$ cat src/rtl/hog_pkg.sv
// Shared constants and types for the HOG cell-histogram datapath.
// Thresholds are tan(20/40/60/80 deg) in unsigned Q4.16.
package hog_pkg;

    localparam int unsigned NBINS = 9;

    localparam int unsigned T1 = 23853;
    localparam int unsigned T2 = 54992;
    localparam int unsigned T3 = 113512;
    localparam int unsigned T4 = 371674;

    typedef logic [3:0] bin_idx_t;

    typedef enum logic {
        EMPTY,
        FULL
    } out_state_t;

endpackage

$ cat src/rtl/tan_bin_classify.sv
// Combinational map from a signed Q(TAN_I).(TAN_F) tangent to one of nine
// unsigned-orientation bins (20 degrees each over 0..180).
module tan_bin_classify
    import hog_pkg::*;
#(
    parameter int unsigned TAN_W = 20
) (
    input  logic [TAN_W-1:0] tan,
    output bin_idx_t         bin
);

    localparam logic [TAN_W:0] TH1 = (TAN_W+1)'(T1);
    localparam logic [TAN_W:0] TH2 = (TAN_W+1)'(T2);
    localparam logic [TAN_W:0] TH3 = (TAN_W+1)'(T3);
    localparam logic [TAN_W:0] TH4 = (TAN_W+1)'(T4);

    logic           neg;
    logic [TAN_W:0] mag;
    logic           ge1, ge2, ge3, ge4;

    always_comb begin
        neg = tan[TAN_W-1];
        // One extra bit so the most negative code negates without wrapping.
        mag = neg ? (~{1'b1, tan} + (TAN_W+1)'(1)) : {1'b0, tan};
        ge1 = (mag >= TH1);
        ge2 = (mag >= TH2);
        ge3 = (mag >= TH3);
        ge4 = (mag >= TH4);

        if (!neg) begin
            if      (ge4) bin = bin_idx_t'(4);
            else if (ge3) bin = bin_idx_t'(3);
            else if (ge2) bin = bin_idx_t'(2);
            else if (ge1) bin = bin_idx_t'(1);
            else          bin = bin_idx_t'(0);
        end else begin
            if      (ge4) bin = bin_idx_t'(4);
            else if (ge3) bin = bin_idx_t'(5);
            else if (ge2) bin = bin_idx_t'(6);
            else if (ge1) bin = bin_idx_t'(7);
            else          bin = bin_idx_t'(8);
        end
    end

endmodule

$ cat src/rtl/cell_hist_acc.sv
// Accumulates gradient magnitudes into a 9-bin orientation histogram per
// CELL_N-sample cell and publishes each cell through a valid/ready register.
module cell_hist_acc
    import hog_pkg::*;
#(
    parameter  int unsigned MAG_W  = 13,
    parameter  int unsigned TAN_I  = 4,
    parameter  int unsigned TAN_F  = 16,
    parameter  int unsigned CELL_N = 64,
    localparam int unsigned BIN_W  = MAG_W + $clog2(CELL_N)
) (
    input  logic                   clk,
    input  logic                   rst,
    input  logic                   i_valid,
    input  logic [MAG_W-1:0]       magnitude,
    input  logic [TAN_I+TAN_F-1:0] tan,
    input  logic                   o_ready,
    output logic                   o_valid,
    output logic [NBINS*BIN_W-1:0] hist,
    output logic                   o_overflow
);

    localparam int unsigned TAN_W = TAN_I + TAN_F;
    localparam int unsigned CNT_W = $clog2(CELL_N);
    localparam logic [CNT_W-1:0] CNT_LAST = CNT_W'(CELL_N - 1);

    bin_idx_t cls_bin;

    tan_bin_classify #(
        .TAN_W(TAN_W)
    ) u_classify (
        .tan(tan),
        .bin(cls_bin)
    );

    // Stage 1: classified sample plus end-of-cell marker.
    logic [CNT_W-1:0] cnt;
    logic             s1_valid;
    logic             s1_last;
    bin_idx_t         s1_bin;
    logic [MAG_W-1:0] s1_mag;

    always_ff @(posedge clk or posedge rst) begin
        if (rst) begin
            cnt      <= '0;
            s1_valid <= 1'b0;
            s1_last  <= 1'b0;
            s1_bin   <= '0;
            s1_mag   <= '0;
        end else begin
            s1_valid <= i_valid;
            if (i_valid) begin
                s1_bin  <= cls_bin;
                s1_mag  <= magnitude;
                s1_last <= (cnt == CNT_LAST);
                cnt     <= cnt + CNT_W'(1);
            end
        end
    end

    // Stage 2: accumulate; the closing sample snapshots into the bank and clears.
    logic [BIN_W-1:0] acc      [NBINS];
    logic [BIN_W-1:0] acc_next [NBINS];
    logic [BIN_W-1:0] bank     [NBINS];
    logic             cell_done;

    always_comb begin
        for (int unsigned k = 0; k < NBINS; k++) begin
            acc_next[k] = acc[k] + ((s1_bin == bin_idx_t'(k)) ? BIN_W'(s1_mag) : '0);
        end
    end

    always_ff @(posedge clk or posedge rst) begin
        if (rst) begin
            cell_done <= 1'b0;
            for (int unsigned k = 0; k < NBINS; k++) begin
                acc[k]  <= '0;
                bank[k] <= '0;
            end
        end else begin
            cell_done <= s1_valid & s1_last;
            if (s1_valid) begin
                for (int unsigned k = 0; k < NBINS; k++) begin
                    if (s1_last) begin
                        bank[k] <= acc_next[k];
                        acc[k]  <= '0;
                    end else begin
                        acc[k]  <= acc_next[k];
                    end
                end
            end
        end
    end

    // Output register: hist only changes on load into EMPTY or on a transfer.
    out_state_t       state;
    logic [BIN_W-1:0] hist_r [NBINS];

    always_ff @(posedge clk or posedge rst) begin
        if (rst) begin
            state      <= EMPTY;
            o_valid    <= 1'b0;
            o_overflow <= 1'b0;
            for (int unsigned k = 0; k < NBINS; k++) begin
                hist_r[k] <= '0;
            end
        end else begin
            case (state)
                EMPTY: begin
                    if (cell_done) begin
                        for (int unsigned k = 0; k < NBINS; k++) begin
                            hist_r[k] <= bank[k];
                        end
                        state   <= FULL;
                        o_valid <= 1'b1;
                    end
                end
                FULL: begin
                    if (cell_done) begin
                        if (o_ready) begin
                            for (int unsigned k = 0; k < NBINS; k++) begin
                                hist_r[k] <= bank[k];
                            end
                        end else begin
                            o_overflow <= 1'b1;
                        end
                    end else if (o_ready) begin
                        state   <= EMPTY;
                        o_valid <= 1'b0;
                    end
                end
                default: begin
                    state   <= EMPTY;
                    o_valid <= 1'b0;
                end
            endcase
        end
    end

    always_comb begin
        hist = '0;
        for (int unsigned k = 0; k < NBINS; k++) begin
            hist[k*BIN_W +: BIN_W] = hist_r[k];
        end
    end

endmodule

$ cat config.mk
export PLATFORM = ihp-sg13g2
export DESIGN_NAME = cell_hist_acc
export DESIGN_NICKNAME = d
export VERILOG_FILES = /design/src/rtl/hog_pkg.sv /design/src/rtl/tan_bin_classify.sv /design/src/rtl/cell_hist_acc.sv
export SDC_FILE = /design/constraint.sdc
export NUM_CORES = 1
export LEC_CHECK = 0
export BUFFER_PORTS_ARGS = -buffer_cell sg13g2_buf_1
export CORE_ASPECT_RATIO = 1.25
export CORE_MARGIN = 25
export CORE_UTILIZATION = 30
export CTS_CLUSTER_DIAMETER = 50
export DETAILED_ROUTE_END_ITERATION = 10
export GPL_TIMING_DRIVEN = 0
export RECOVER_POWER = 100
export SETUP_SLACK_MARGIN = 0.5
export SYNTH_ARGS = -nofsm -noshare
export SYNTH_HDL_FRONTEND = slang
export SYNTH_SLANG_ARGS = --single-unit
export TNS_END_PERCENT = 1
$ cat constraint.sdc
create_clock -name clk -period 16.6 [get_ports clk]
set_input_delay 1.66 -clock clk [delete_from_list [all_inputs] [get_ports clk]]
set_output_delay 1.66 -clock clk [all_outputs]
set_load 0.005 [all_outputs]
==> flow_results.xml, run 1 <==
<?xml version="1.0" encoding="UTF-8"?>
<metrics>
  <group name="status">
    <metric name="run_status" unit="">complete, but fails checks</metric>
    <metric name="violated_checks" unit="">max-fanout violations</metric>
  </group>
  <group name="detailed_routing">
    <metric name="drt_first_pass_iters" unit="">5</metric>
    <metric name="routed-via-count" unit="">30580</metric>
    <metric name="drt_iter0_drc" unit="">2438</metric>
    <metric name="totalWireLength" unit="mm">174.4</metric>
    <metric name="dr_wl_metal3" unit="mm">76.09</metric>
    <metric name="wl_metal2" unit="mm">78.99</metric>
    <metric name="wire_per_inst" unit="um">38.61</metric>
    <metric name="top_layer_used" unit="">Metal5</metric>
    <metric name="drc" unit="">0</metric>
    <metric name="vias_per_cell" unit="">6.768</metric>
    <metric name="ant_nets" unit="">0</metric>
    <metric name="metal4_wl_post_dr" unit="mm">18.31</metric>
  </group>
  <group name="logic_synthesis">
    <metric name="synthCells" unit="">3850</metric>
    <metric name="ys_warn_count" unit="">1</metric>
    <metric name="synthFlopType" unit="">dfrbpq_1</metric>
    <metric name="post-synth-top-area-cell" unit="">dfrbpq_1</metric>
    <metric name="synthTopCellsByCount" unit="">542 x dfrbpq_1, 507 x nand2_1, 499 x o21ai_1, 370 x buf_1, 250 x nor2_1</metric>
    <metric name="synth_sequential_area_ratio" unit="">0.4475</metric>
    <metric name="netlist_top_cells_area" unit="">dfrbpq_1 45%, o21ai_1 7.6%, mux2_1 7.6%</metric>
    <metric name="synth_nets" unit="">3887</metric>
    <metric name="synth_most_common_cell" unit="">dfrbpq_1</metric>
    <metric name="post_synth.cell_area_avg" unit="um2">15.41</metric>
    <metric name="ys_seq_elements" unit="">542</metric>
    <metric name="yosys.cell_types.count" unit="">37</metric>
    <metric name="netlist.area_leader.share" unit="">0.4475</metric>
    <metric name="syn_area" unit="um2">59340</metric>
  </group>
  <group name="clocking">
    <metric name="cts_tree" unit="">built</metric>
    <metric name="clock_tree.htree_level_count" unit="">4</metric>
    <metric name="numClockSinks" unit="">542</metric>
    <metric name="cts-resized-gates" unit="">0</metric>
    <metric name="clockBufferDepth" unit="">3</metric>
    <metric name="worstSkewPairLatency" unit="ps">360</metric>
    <metric name="clk_transition_reported_paths" unit="ps">20</metric>
    <metric name="cts_made_buffers" unit="">104</metric>
    <metric name="post_cts.repair.setup_buffers" unit="">0</metric>
    <metric name="cts-hold-fix-buffers" unit="">0</metric>
    <metric name="clockRootBuffer" unit="">buf_16</metric>
  </group>
  <group name="sta">
    <metric name="setup-violations-final" unit="">0</metric>
    <metric name="drv_fanout" unit="">1</metric>
    <metric name="fin_setup_tns" unit="ps">0</metric>
    <metric name="pnr_worst_setup_slack" unit="ps">12770</metric>
    <metric name="hold_violation_count_in_the_final_report" unit="">0</metric>
    <metric name="fin_crit" unit="ps">3831</metric>
    <metric name="setup_repair_after_global_routing_missed_its_margin" unit="">no</metric>
    <metric name="final_min_period_over_clock_period" unit="">0.2308</metric>
    <metric name="timing.clock.skew" unit="ps">24.05</metric>
    <metric name="max_frequency" unit="MHz">261.0</metric>
    <metric name="slew_viol_final" unit="">0</metric>
    <metric name="holdWs" unit="ps">272.5</metric>
    <metric name="tightestPinTransition" unit="ps">589.3</metric>
    <metric name="slew-limit-headroom" unit="">0.7650</metric>
  </group>
  <group name="global_routing">
    <metric name="antenna_found_initial" unit="">0</metric>
    <metric name="grt_use_total" unit="">0.08955</metric>
    <metric name="grt.overflow.total" unit="">0</metric>
    <metric name="grt_first_pass_wirelength" unit="mm">244.6</metric>
    <metric name="grt_max_degree" unit="">17</metric>
    <metric name="via_count_of_the_first_global_routing_pass" unit="">29260</metric>
  </group>
  <group name="pwr">
    <metric name="vdd.ir_drop.worst" unit="mV">2.549</metric>
    <metric name="power.density_cell_area" unit="nW/um2">68.39</metric>
    <metric name="total_leakage_power" unit="uW">8.389</metric>
    <metric name="post-layout-total-power" unit="uW">4698</metric>
  </group>
  <group name="die">
    <metric name="taps" unit="">0</metric>
    <metric name="dieArea" unit="um2">245100</metric>
    <metric name="top_level_i_o_count" unit="">210</metric>
    <metric name="core_area" unit="um2">196600</metric>
    <metric name="initial_utilization" unit="">0.3019</metric>
    <metric name="die_w" unit="um">447.8</metric>
    <metric name="dieHeight" unit="um">547.2</metric>
    <metric name="std_cell_rows" unit="">131</metric>
  </group>
  <group name="critical_path">
    <metric name="endpoint_kind" unit="">flop</metric>
    <metric name="criticalPathCategory" unit="">reg2reg</metric>
    <metric name="critPathMaxFanout" unit="">8</metric>
    <metric name="worstPathRequired" unit="ps">16830</metric>
    <metric name="element_type_at_the_critical_path_start" unit="">flop</metric>
    <metric name="worst_ep_arrival_time" unit="ps">4060</metric>
  </group>
  <group name="final_layout">
    <metric name="fillCellCount" unit="">12610</metric>
    <metric name="fin_area" unit="um2">68700</metric>
    <metric name="antenna_cells" unit="">0</metric>
    <metric name="nNetsFinal" unit="">4502</metric>
    <metric name="layout-drive-gt1-share" unit="">0.04781</metric>
    <metric name="syn_to_final_growth" unit="%">15.78</metric>
  </group>
  <group name="placement">
    <metric name="postPlaceCellArea" unit="um2">63030</metric>
    <metric name="portBuffers" unit="">190</metric>
    <metric name="place_congestion" unit="">0.5506</metric>
    <metric name="placement.setup.worst_slack" unit="ps">12850</metric>
    <metric name="dp_hpwl" unit="mm">138.7</metric>
  </group>
  <group name="hold_path">
    <metric name="type_of_the_tightest_min_delay_check" unit="">reg2reg</metric>
  </group>
  <group name="job">
    <metric name="number_of_max_cap_violations" unit="">0</metric>
  </group>
</metrics>
cell usage in the layout, fill, tap and decap left out, drive strengths merged, types with 106 or more instances in the layout:
cell and instances:
inv 166, nand2 508, o21ai 499, mux2 247
nor2 256, xnor2 187, dfrbpq 542, nor3 106
buf 1104, a21o 115, a21oi 152
worst paths after layout:
check | cells past startpoint | slack [ps] | startpoint | end
setup / recovery | 18 | 12770 | s1_mag[1] | bank[37]
min in group asynchronous | 4 | 2120 | rst | hist[94]
max in group asynchronous | 7 | 13510 | rst | s1_bin[3]
hold / removal | 1 | 270 | state | o_valid
setup reg to reg | 18 | 12770 | s1_mag[1] | bank[37]
hold reg to reg | 1 | 270 | state | o_valid
cell type report:
class / instances / area, um2 / area share
inverters: 139 / 756.6 / 0.01101
clock buffers: 132 / 5792 / 0.08430
multi-input cells: 2703 / 28030 / 0.4080
clock inverters: 27 / 217.7 / 0.003169
repair buffers: 509 / 3694 / 0.05377
flip-flops and latches: 542 / 26550 / 0.3865
plain buffers: 466 / 3658 / 0.05324
per-stage QoR:
| stage | std cells | utilization |
|---|---|---|
| after floorplan | 3850 | - |
| after global placement | 4040 | 0.3089 |
| after detailed placement | 4359 | 0.3207 |
| after CTS | 4518 | 0.3512 |
| after global routing | 4518 | 0.3495 |
| final | 4518 | 0.3495 |
layer usage:
layer | vias to the layer above | global-route usage
Metal1 | 14680 | -
Metal3 | 1602 | 0.1410
Metal5 | - | 0.001072
Metal2 | 14210 | 0.2074
Metal4 | 83 | 0.01608
where the power goes:
part | internal (uW) | switching [uW]
sequential | 2010 | 52.9
combinational | 384 | 626
clock | 1120 | 491
total | 3520 | 1170
state kept, by name, indices dropped and copies added, names as in the netlist:
name	flops
acc	171
bank	171
hist	171
s1_mag	13
cnt	6
s1_bin	4
cell_done	1
o_overflow	1
o_valid	1
s1_last	1
s1_valid	1
state	1
logic make-up (layout without fill, tap and decap cells):
kind of cell / after synthesis / in the layout / share of synthesized area
buf+inv: 605 / 1273 / 0.07837
simple gates: 1315 / 1315 / 0.1870
mux: 247 / 247 / 0.07553
xor+xnor: 260 / 260 / 0.06360
flops: 542 / 542 / 0.4475
compound gates: 881 / 881 / 0.1480
worst max-delay path, stage by stage, from the launching register on:
cell and delay (ps):
dfrbpq_1 160, buf_1 160, buf_1 380, buf_1 220, buf_1 370, and2_1 200
a221oi_1 60, nor4_1 460, nand3_1 160, buf_1 140, nand4_1 90, nand4_1 130
a21oi_1 150, nor3_1 80, o21ai_1 110, buf_1 160, and4_1 270, xnor2_1 300
o21ai_1 100
(Power assumes the default switching activity.)
==> inputs of run 2 (changes only) <==
--- a/config.mk
+++ b/config.mk
@@ -5,6 +5,7 @@
 export SDC_FILE = /design/constraint.sdc
 export NUM_CORES = 1
 export LEC_CHECK = 0
+export ABC_AREA = 1
 export BUFFER_PORTS_ARGS = -buffer_cell sg13g2_buf_1
 export CORE_ASPECT_RATIO = 1.25
 export CORE_MARGIN = 25
==> constraint.sdc (replaced) <==
create_clock -name clk -period 4 [get_ports clk]
set_input_delay 0.4 -clock clk [delete_from_list [all_inputs] [get_ports clk]]
set_output_delay 0.4 -clock clk [all_outputs]
set_load 0.005 [all_outputs]
==> flow_results.xml, run 2 <==
<?xml version="1.0" encoding="UTF-8"?>
<metrics>
  <group name="detailed_routing">
    <metric name="dr_wl_metal3" unit="mm">49.70</metric>
    <metric name="drt_first_pass_iters" unit="">5</metric>
    <metric name="drc" unit="">0</metric>
    <metric name="drt_iter0_drc" unit="">1325</metric>
    <metric name="ant_nets" unit="">0</metric>
    <metric name="metal4_wl_post_dr" unit="mm">5.530</metric>
    <metric name="totalWireLength" unit="mm">115.3</metric>
    <metric name="wl_metal2" unit="mm">60.02</metric>
    <metric name="vias_per_cell" unit="">6.248</metric>
    <metric name="routed-via-count" unit="">20870</metric>
    <metric name="wire_per_inst" unit="um">34.51</metric>
  </group>
  <group name="status">
    <metric name="violated_checks" unit="">max-fanout violations</metric>
    <metric name="run_status" unit="">complete, but fails checks</metric>
  </group>
  <group name="sta">
    <metric name="pnr_worst_setup_slack" unit="ps">506.5</metric>
    <metric name="final_min_period_over_clock_period" unit="">0.8734</metric>
    <metric name="fin_setup_tns" unit="ps">0</metric>
    <metric name="drv_fanout" unit="">1</metric>
    <metric name="setup-violations-final" unit="">0</metric>
    <metric name="slew-limit-headroom" unit="">0.8104</metric>
    <metric name="max_frequency" unit="MHz">286.3</metric>
    <metric name="setup_repair_after_global_routing_missed_its_margin" unit="">yes</metric>
    <metric name="slew_viol_final" unit="">0</metric>
    <metric name="tightestPinTransition" unit="ps">475.3</metric>
    <metric name="fin_crit" unit="ps">3493</metric>
    <metric name="timing.clock.skew" unit="ps">7.990</metric>
    <metric name="hold_violation_count_in_the_final_report" unit="">0</metric>
  </group>
  <group name="critical_path">
    <metric name="worst-r2r-cell-count" unit="">27</metric>
    <metric name="regToRegSetupSlack" unit="ps">510</metric>
    <metric name="startpoint" unit="">s1_mag[1]</metric>
    <metric name="cp_common_cell" unit="">nand2_1</metric>
    <metric name="crit_path_max_incr_delay" unit="ps">360</metric>
    <metric name="timing.critical_path.buf_inv" unit="">4</metric>
    <metric name="timing.rr.end" unit="">bank[75]</metric>
    <metric name="endpoint_kind" unit="">flop</metric>
    <metric name="critical_path.reg2reg.startpoint" unit="">s1_mag[1]</metric>
    <metric name="worst_ep_arrival_time" unit="ps">3700</metric>
    <metric name="element_type_at_the_critical_path_start" unit="">flop</metric>
    <metric name="crit_path_top_delay_cell" unit="">inv_1</metric>
    <metric name="critPathMaxFanout" unit="">8</metric>
    <metric name="crit_end" unit="">bank[75]</metric>
    <metric name="worstPathRequired" unit="ps">4210</metric>
    <metric name="cp_top_family" unit="">simple AND/OR/NAND/NOR gates</metric>
    <metric name="worstSetupPathDepth" unit="">27</metric>
    <metric name="criticalPathCategory" unit="">reg2reg</metric>
  </group>
  <group name="global_routing">
    <metric name="grt_first_pass_wirelength" unit="mm">165.8</metric>
    <metric name="grt_use_total" unit="">0.07241</metric>
    <metric name="via_count_of_the_first_global_routing_pass" unit="">21010</metric>
    <metric name="antenna_found_initial" unit="">2</metric>
    <metric name="grt_max_degree" unit="">17</metric>
    <metric name="grt.overflow.total" unit="">0</metric>
  </group>
  <group name="pwr">
    <metric name="total_leakage_power" unit="uW">6.829</metric>
    <metric name="vdd.ir_drop.worst" unit="mV">6.508</metric>
    <metric name="power.density_cell_area" unit="nW/um2">307.9</metric>
    <metric name="post-layout-total-power" unit="uW">17260</metric>
  </group>
  <group name="clocking">
    <metric name="numClockSinks" unit="">542</metric>
    <metric name="clockRootBuffer" unit="">buf_16</metric>
    <metric name="cts_tree" unit="">built</metric>
    <metric name="clk_transition_reported_paths" unit="ps">20</metric>
    <metric name="worstSkewPairLatency" unit="ps">330</metric>
    <metric name="cts-hold-fix-buffers" unit="">0</metric>
    <metric name="cts_made_buffers" unit="">94</metric>
    <metric name="clockBufferDepth" unit="">3</metric>
    <metric name="clock_tree.htree_level_count" unit="">4</metric>
  </group>
  <group name="die">
    <metric name="die_w" unit="um">409.2</metric>
    <metric name="core_area" unit="um2">159900</metric>
    <metric name="dieHeight" unit="um">499.0</metric>
    <metric name="top_level_i_o_count" unit="">210</metric>
    <metric name="dieArea" unit="um2">204200</metric>
    <metric name="std_cell_rows" unit="">118</metric>
    <metric name="taps" unit="">0</metric>
    <metric name="initial_utilization" unit="">0.3026</metric>
  </group>
  <group name="logic_synthesis">
    <metric name="synthTopCellsByCount" unit="">542 x dfrbpq_1, 450 x nand2_1, 306 x o21ai_1, 304 x inv_1, 272 x mux2_1</metric>
    <metric name="netlist_top_cells_area" unit="">dfrbpq_1 55%, mux2_1 10%, nand2_1 6.7%</metric>
    <metric name="synth_nets" unit="">2840</metric>
    <metric name="synthCells" unit="">2803</metric>
    <metric name="post_synth.cell_area_avg" unit="um2">17.26</metric>
    <metric name="synthFlopType" unit="">dfrbpq_1</metric>
    <metric name="post-synth-top-area-cell" unit="">dfrbpq_1</metric>
    <metric name="syn_area" unit="um2">48390</metric>
    <metric name="synth_most_common_cell" unit="">dfrbpq_1</metric>
    <metric name="synth_sequential_area_ratio" unit="">0.5487</metric>
    <metric name="yosys.cell_types.count" unit="">31</metric>
    <metric name="ys_warn_count" unit="">1</metric>
    <metric name="netlist.area_leader.share" unit="">0.5487</metric>
    <metric name="ys_seq_elements" unit="">542</metric>
  </group>
  <group name="final_layout">
    <metric name="postLayoutCoreUtil" unit="">0.3505</metric>
    <metric name="instances_no_fill" unit="">3340</metric>
    <metric name="layout-drive-gt1-share" unit="">0.05509</metric>
    <metric name="mostFrequentLayoutCell" unit="">dfrbpq_1</metric>
    <metric name="nNetsFinal" unit="">3349</metric>
    <metric name="syn_to_final_growth" unit="%">15.84</metric>
    <metric name="antenna_cells" unit="">0</metric>
    <metric name="final_cell_mix" unit="">542 x dfrbpq_1, 541 x buf_1, 482 x nand2_1, 312 x inv_1, 306 x o21ai_1</metric>
  </group>
  <group name="placement">
    <metric name="dp_cells" unit="">3216</metric>
    <metric name="placement.setup.worst_slack" unit="ps">700.9</metric>
    <metric name="place_congestion" unit="">0.5263</metric>
    <metric name="dp_hpwl" unit="mm">92.07</metric>
    <metric name="portBuffers" unit="">208</metric>
  </group>
  <group name="hold_path">
    <metric name="type_of_the_tightest_min_delay_check" unit="">in2reg</metric>
  </group>
  <group name="job">
    <metric name="number_of_max_cap_violations" unit="">0</metric>
  </group>
</metrics>
-- run 2: cell count changes in the layout (fill, tap and decap cells not counted), sizes merged, moves of 37 or more --
cell / previous run / this run
a21o: 115 / 2
a21oi: 152 / 114
a221oi: 39 / 0
a22oi: 76 / 1
and2: 65 / 9
buf: 1104 / 668
inv: 166 / 329
nand4: 44 / 0
nor2: 256 / 140
o21ai: 499 / 306
or2: 37 / 0
xnor2: 187 / 105
-- run 2: repair_timing --
action / 4_1_cts / 5_1_grt
resized for setup: 0 / 2
setup buffers: 0 / 0
setup endpoints to repair: 0 / 10
hold endpoints to repair: 0 / 0
-- run 2: layout make-up --
cell class / count / area [um2]
plain buffers: 149 / 1239
inverters: 311 / 1738
multi-input cells: 1801 / 18660
clock buffers: 106 / 4743
clock inverters: 18 / 127.0
repair buffers: 413 / 2997
fillers: 10070 / 103900
flip-flops and latches: 542 / 26550
-- run 2: worst min-delay path by stage --
| stage | from | to | slack, ps | depth (start not counted) |
|---|---|---|---|---|
| floorplan | cnt[5] | cnt[5] | 260 | 1 |
| global placement | cnt[5] | cnt[5] | 270 | 1 |
| detailed placement | cnt[5] | cnt[5] | 270 | 1 |
| CTS | i_valid | s1_valid | 160 | 1 |
| global route | i_valid | s1_valid | 160 | 1 |
| finish | i_valid | s1_valid | 210 | 1 |
-- run 2: kinds of logic (layout without fill, tap and decap cells) --
family          Yosys count  in the layout  synth area share
flops                   542            542            0.5487
compound gates          423            423           0.07994
buf+inv                 460            997           0.06201
simple gates            954            954            0.1618
xor+xnor                152            152           0.04559
mux                     272            272            0.1020
-- run 2: routing by layer --
metal   vias to the layer above  global-route usage  share of wire
Metal2                     9732              0.1816           0.52
Metal4                        4            0.002769          0.048
Metal3                      528              0.1117           0.43
Metal5                        -                   0        0.00023
Metal1                    10600                   -              -
-- run 2: stage by stage --
| step | area [um2] | hold slack [ps] |
|---|---|---|
| final | 56060 | 214.3 |
| after detailed placement | 51390 | 269.4 |
| after CTS | 56260 | 157.2 |
| after floorplan | 48400 | 256.0 |
| after global routing | 56060 | 160.1 |
| after global placement | 49910 | 268.5 |
-- run 2: worst register-to-register path: cells and delay by family, from the launching register on --
kind | cells | stage delay [ps]
flip-flops | 1 | 170
AO/OA/AOI/OAI | 1 | 160
AND/OR/NAND/NOR | 22 | 2140
buffers and inverters | 4 | 910
-- run 2: power by group --
| group | internal, uW | switching (uW) |
|---|---|---|
| logic | 914 | 1430 |
| clock network | 3810 | 1760 |
| registers | 8950 | 388 |
==> inputs of run 3 (changes only) <==
--- a/config.mk
+++ b/config.mk
@@ -9,12 +9,13 @@
 export BUFFER_PORTS_ARGS = -buffer_cell sg13g2_buf_1
 export CORE_ASPECT_RATIO = 1.25
 export CORE_MARGIN = 25
-export CORE_UTILIZATION = 30
+export CORE_UTILIZATION = 40
 export CTS_CLUSTER_DIAMETER = 50
 export DETAILED_ROUTE_END_ITERATION = 10
 export GPL_TIMING_DRIVEN = 0
 export RECOVER_POWER = 100
 export SETUP_SLACK_MARGIN = 0.5
+export SKIP_CTS_REPAIR_TIMING = 1
 export SYNTH_ARGS = -nofsm -noshare
 export SYNTH_HDL_FRONTEND = slang
 export SYNTH_SLANG_ARGS = --single-unit
==> constraint.sdc (replaced) <==
create_clock -name clk -period 3 [get_ports clk]
set_input_delay 0.3 -clock clk [delete_from_list [all_inputs] [get_ports clk]]
set_output_delay 0.3 -clock clk [all_outputs]
set_load 0.005 [all_outputs]
==> flow_results.xml, run 3 (same netlist as run 2, synthesis figures left out) <==
<?xml version="1.0" encoding="UTF-8"?>
<metrics>
  <group name="clocking">
    <metric name="cts_made_buffers" unit="">98</metric>
    <metric name="cts_tree" unit="">built</metric>
    <metric name="clockRootBuffer" unit="">buf_16</metric>
    <metric name="numClockSinks" unit="">542</metric>
    <metric name="clk_transition_reported_paths" unit="ps">20</metric>
    <metric name="worstSkewPairLatency" unit="ps">350</metric>
    <metric name="clockBufferDepth" unit="">3</metric>
    <metric name="clock_tree.htree_level_count" unit="">4</metric>
  </group>
  <group name="sta">
    <metric name="slew-limit-headroom" unit="">0.7948</metric>
    <metric name="setup_repair_after_global_routing_missed_its_margin" unit="">yes</metric>
    <metric name="drv_fanout" unit="">1</metric>
    <metric name="fin_crit" unit="ps">3047</metric>
    <metric name="final_min_period_over_clock_period" unit="">1.016</metric>
    <metric name="hold_violation_count_in_the_final_report" unit="">0</metric>
    <metric name="holdWs" unit="ps">143.6</metric>
    <metric name="setup-violations-final" unit="">1</metric>
    <metric name="max_frequency" unit="MHz">328.2</metric>
    <metric name="timing.clock.skew" unit="ps">17.55</metric>
    <metric name="tightestPinTransition" unit="ps">514.6</metric>
    <metric name="slew_viol_final" unit="">0</metric>
    <metric name="pnr_worst_setup_slack" unit="ps">-46.66</metric>
  </group>
  <group name="detailed_routing">
    <metric name="dr_wl_metal3" unit="mm">51.73</metric>
    <metric name="wire_per_inst" unit="um">32.03</metric>
    <metric name="routed-via-count" unit="">21460</metric>
    <metric name="drt_iter0_drc" unit="">1209</metric>
    <metric name="metal4_wl_post_dr" unit="mm">5.380</metric>
    <metric name="ant_nets" unit="">0</metric>
    <metric name="drc" unit="">0</metric>
    <metric name="drt_first_pass_iters" unit="">5</metric>
    <metric name="top_layer_used" unit="">Metal5</metric>
    <metric name="wl_metal2" unit="mm">55.32</metric>
    <metric name="totalWireLength" unit="mm">112.5</metric>
    <metric name="vias_per_cell" unit="">6.113</metric>
  </group>
  <group name="final_layout">
    <metric name="mostFrequentLayoutCell" unit="">buf_1</metric>
    <metric name="antenna_cells" unit="">0</metric>
    <metric name="syn_to_final_growth" unit="%">21.09</metric>
    <metric name="fin_area" unit="um2">58600</metric>
    <metric name="postLayoutCoreUtil" unit="">0.4894</metric>
    <metric name="layout-drive-gt1-share" unit="">0.09171</metric>
    <metric name="nNetsFinal" unit="">3499</metric>
    <metric name="final_cell_mix" unit="">653 x buf_1, 541 x dfrbpq_1, 437 x nand2_1, 308 x inv_1, 306 x o21ai_1</metric>
  </group>
  <group name="placement">
    <metric name="portBuffers" unit="">208</metric>
    <metric name="place_congestion" unit="">0.5157</metric>
    <metric name="dp_hpwl" unit="mm">85.31</metric>
    <metric name="postPlaceCellArea" unit="um2">51420</metric>
  </group>
  <group name="critical_path">
    <metric name="cp_common_cell" unit="">buf_1</metric>
    <metric name="criticalPathCategory" unit="">reg2reg</metric>
    <metric name="worst_ep_arrival_time" unit="ps">3250</metric>
    <metric name="element_type_at_the_critical_path_start" unit="">flop</metric>
    <metric name="crit_path_top_delay_cell" unit="">dfrbpq_1</metric>
    <metric name="worst-r2r-cell-count" unit="">31</metric>
    <metric name="worstPathRequired" unit="ps">3200</metric>
    <metric name="critPathMaxFanout" unit="">4</metric>
    <metric name="crit_path_max_incr_delay" unit="ps">180</metric>
    <metric name="endpoint_kind" unit="">flop</metric>
  </group>
  <group name="hold_path">
    <metric name="whs_path_depth" unit="">3</metric>
    <metric name="type_of_the_tightest_min_delay_check" unit="">in2reg</metric>
  </group>
  <group name="status">
    <metric name="violated_checks" unit="">max-fanout violations, negative setup slack</metric>
    <metric name="run_status" unit="">complete, but fails checks</metric>
  </group>
  <group name="pwr">
    <metric name="power.switching" unit="uW">4986</metric>
    <metric name="post-layout-total-power" unit="uW">24120</metric>
    <metric name="power.density_cell_area" unit="nW/um2">411.6</metric>
    <metric name="pwr-share-comb" unit="">0.134</metric>
    <metric name="switching_share" unit="">0.2067</metric>
    <metric name="vdd.ir_drop.worst" unit="mV">12.30</metric>
    <metric name="power.clock.fraction" unit="">0.350</metric>
    <metric name="pwr-share-seq" unit="">0.516</metric>
    <metric name="power_report.internal_total" unit="uW">19130</metric>
    <metric name="total_leakage_power" unit="uW">4.223</metric>
  </group>
  <group name="global_routing">
    <metric name="antenna_found_initial" unit="">0</metric>
    <metric name="grt_use_total" unit="">0.08846</metric>
    <metric name="via_count_of_the_first_global_routing_pass" unit="">20950</metric>
    <metric name="grt_max_degree" unit="">17</metric>
    <metric name="grt.overflow.total" unit="">0</metric>
    <metric name="grt_first_pass_wirelength" unit="mm">158.8</metric>
  </group>
  <group name="die">
    <metric name="taps" unit="">0</metric>
    <metric name="dieArea" unit="um2">158500</metric>
    <metric name="initial_utilization" unit="">0.4041</metric>
    <metric name="core_area" unit="um2">119700</metric>
    <metric name="std_cell_rows" unit="">102</metric>
    <metric name="top_level_i_o_count" unit="">210</metric>
    <metric name="die_w" unit="um">361.1</metric>
    <metric name="dieHeight" unit="um">438.9</metric>
  </group>
  <group name="job">
    <metric name="number_of_max_cap_violations" unit="">0</metric>
  </group>
</metrics>
## run 3: cell count changes in the layout (fill, tap and decap cells not counted), moves of 6 or more
cell	before	now
nand2_2	22	67
buf_2	9	22
buf_4	6	15
nand2_1	482	437
a21oi_1	112	103
inv_2	7	13
buf_16	103	121
buf_8	9	19
nor2_1	130	119
a21oi_2	2	11
buf_1	541	653
nor2_2	10	21
## run 3: worst max-delay path, delay by kind of cell, from the launching register on
| kind | cells | cell delay [ps] |
|---|---|---|
| AO/OA/AOI/OAI | 2 | 230 |
| XOR/XNOR | 1 | 160 |
| buffers and inverters | 24 | 1830 |
| flip-flops | 1 | 180 |
| AND/OR/NAND/NOR | 4 | 510 |
## run 3: worst paths after layout
path / slack, ps / from / to
max: -50 / s1_bin[2] / acc[21]
min: 140 / magnitude[0] / s1_mag[0]
max reg2reg: -50 / s1_bin[2] / acc[21]
min reg2reg: 280 / cnt[4] / cnt[4]
max in group asynchronous: 1420 / rst / hist[167]
min in group asynchronous: 810 / rst / hist[53]
## run 3: per-layer routing
metal   vias up  global-route usage
Metal3      619              0.1475
Metal5        -                   0
Metal4        7            0.003590
Metal1    10910                   -
Metal2     9927              0.2091
## run 3: power by group through the flow
stage	logic (uW)	registers, uW	clock network, uW
after global routing	3620	12500	8750
after CTS	3090	12400	8460
after floorplan	2170	12300	0
final	3240	12400	8440
after global placement	2900	12500	0
after detailed placement	3070	12500	0
## run 3: cell type report
class / instances / area (um2)
buffer: 149 / 1290
clock buffer: 123 / 5492
clock inverter: 26 / 188.7
fill: 6716 / 61140
inverter: 311 / 1778
multi-input combinational: 1801 / 18970
sequential: 542 / 26550
timing repair buffer: 559 / 4327
## run 3: metrics by stage
step | setup TNS (ps) | setup slack, ps | cells
6_report | -46.66 | -46.66 | 3511
5_1_grt | -545.4 | -223.9 | 3511
4_1_cts | -5456 | -299.7 | 3368
3_5_place_dp | -5336 | -322.8 | 3219
3_3_place_gp | 0 | 77.14 | 3011
2_1_floorplan | 0 | 833.7 | 2803
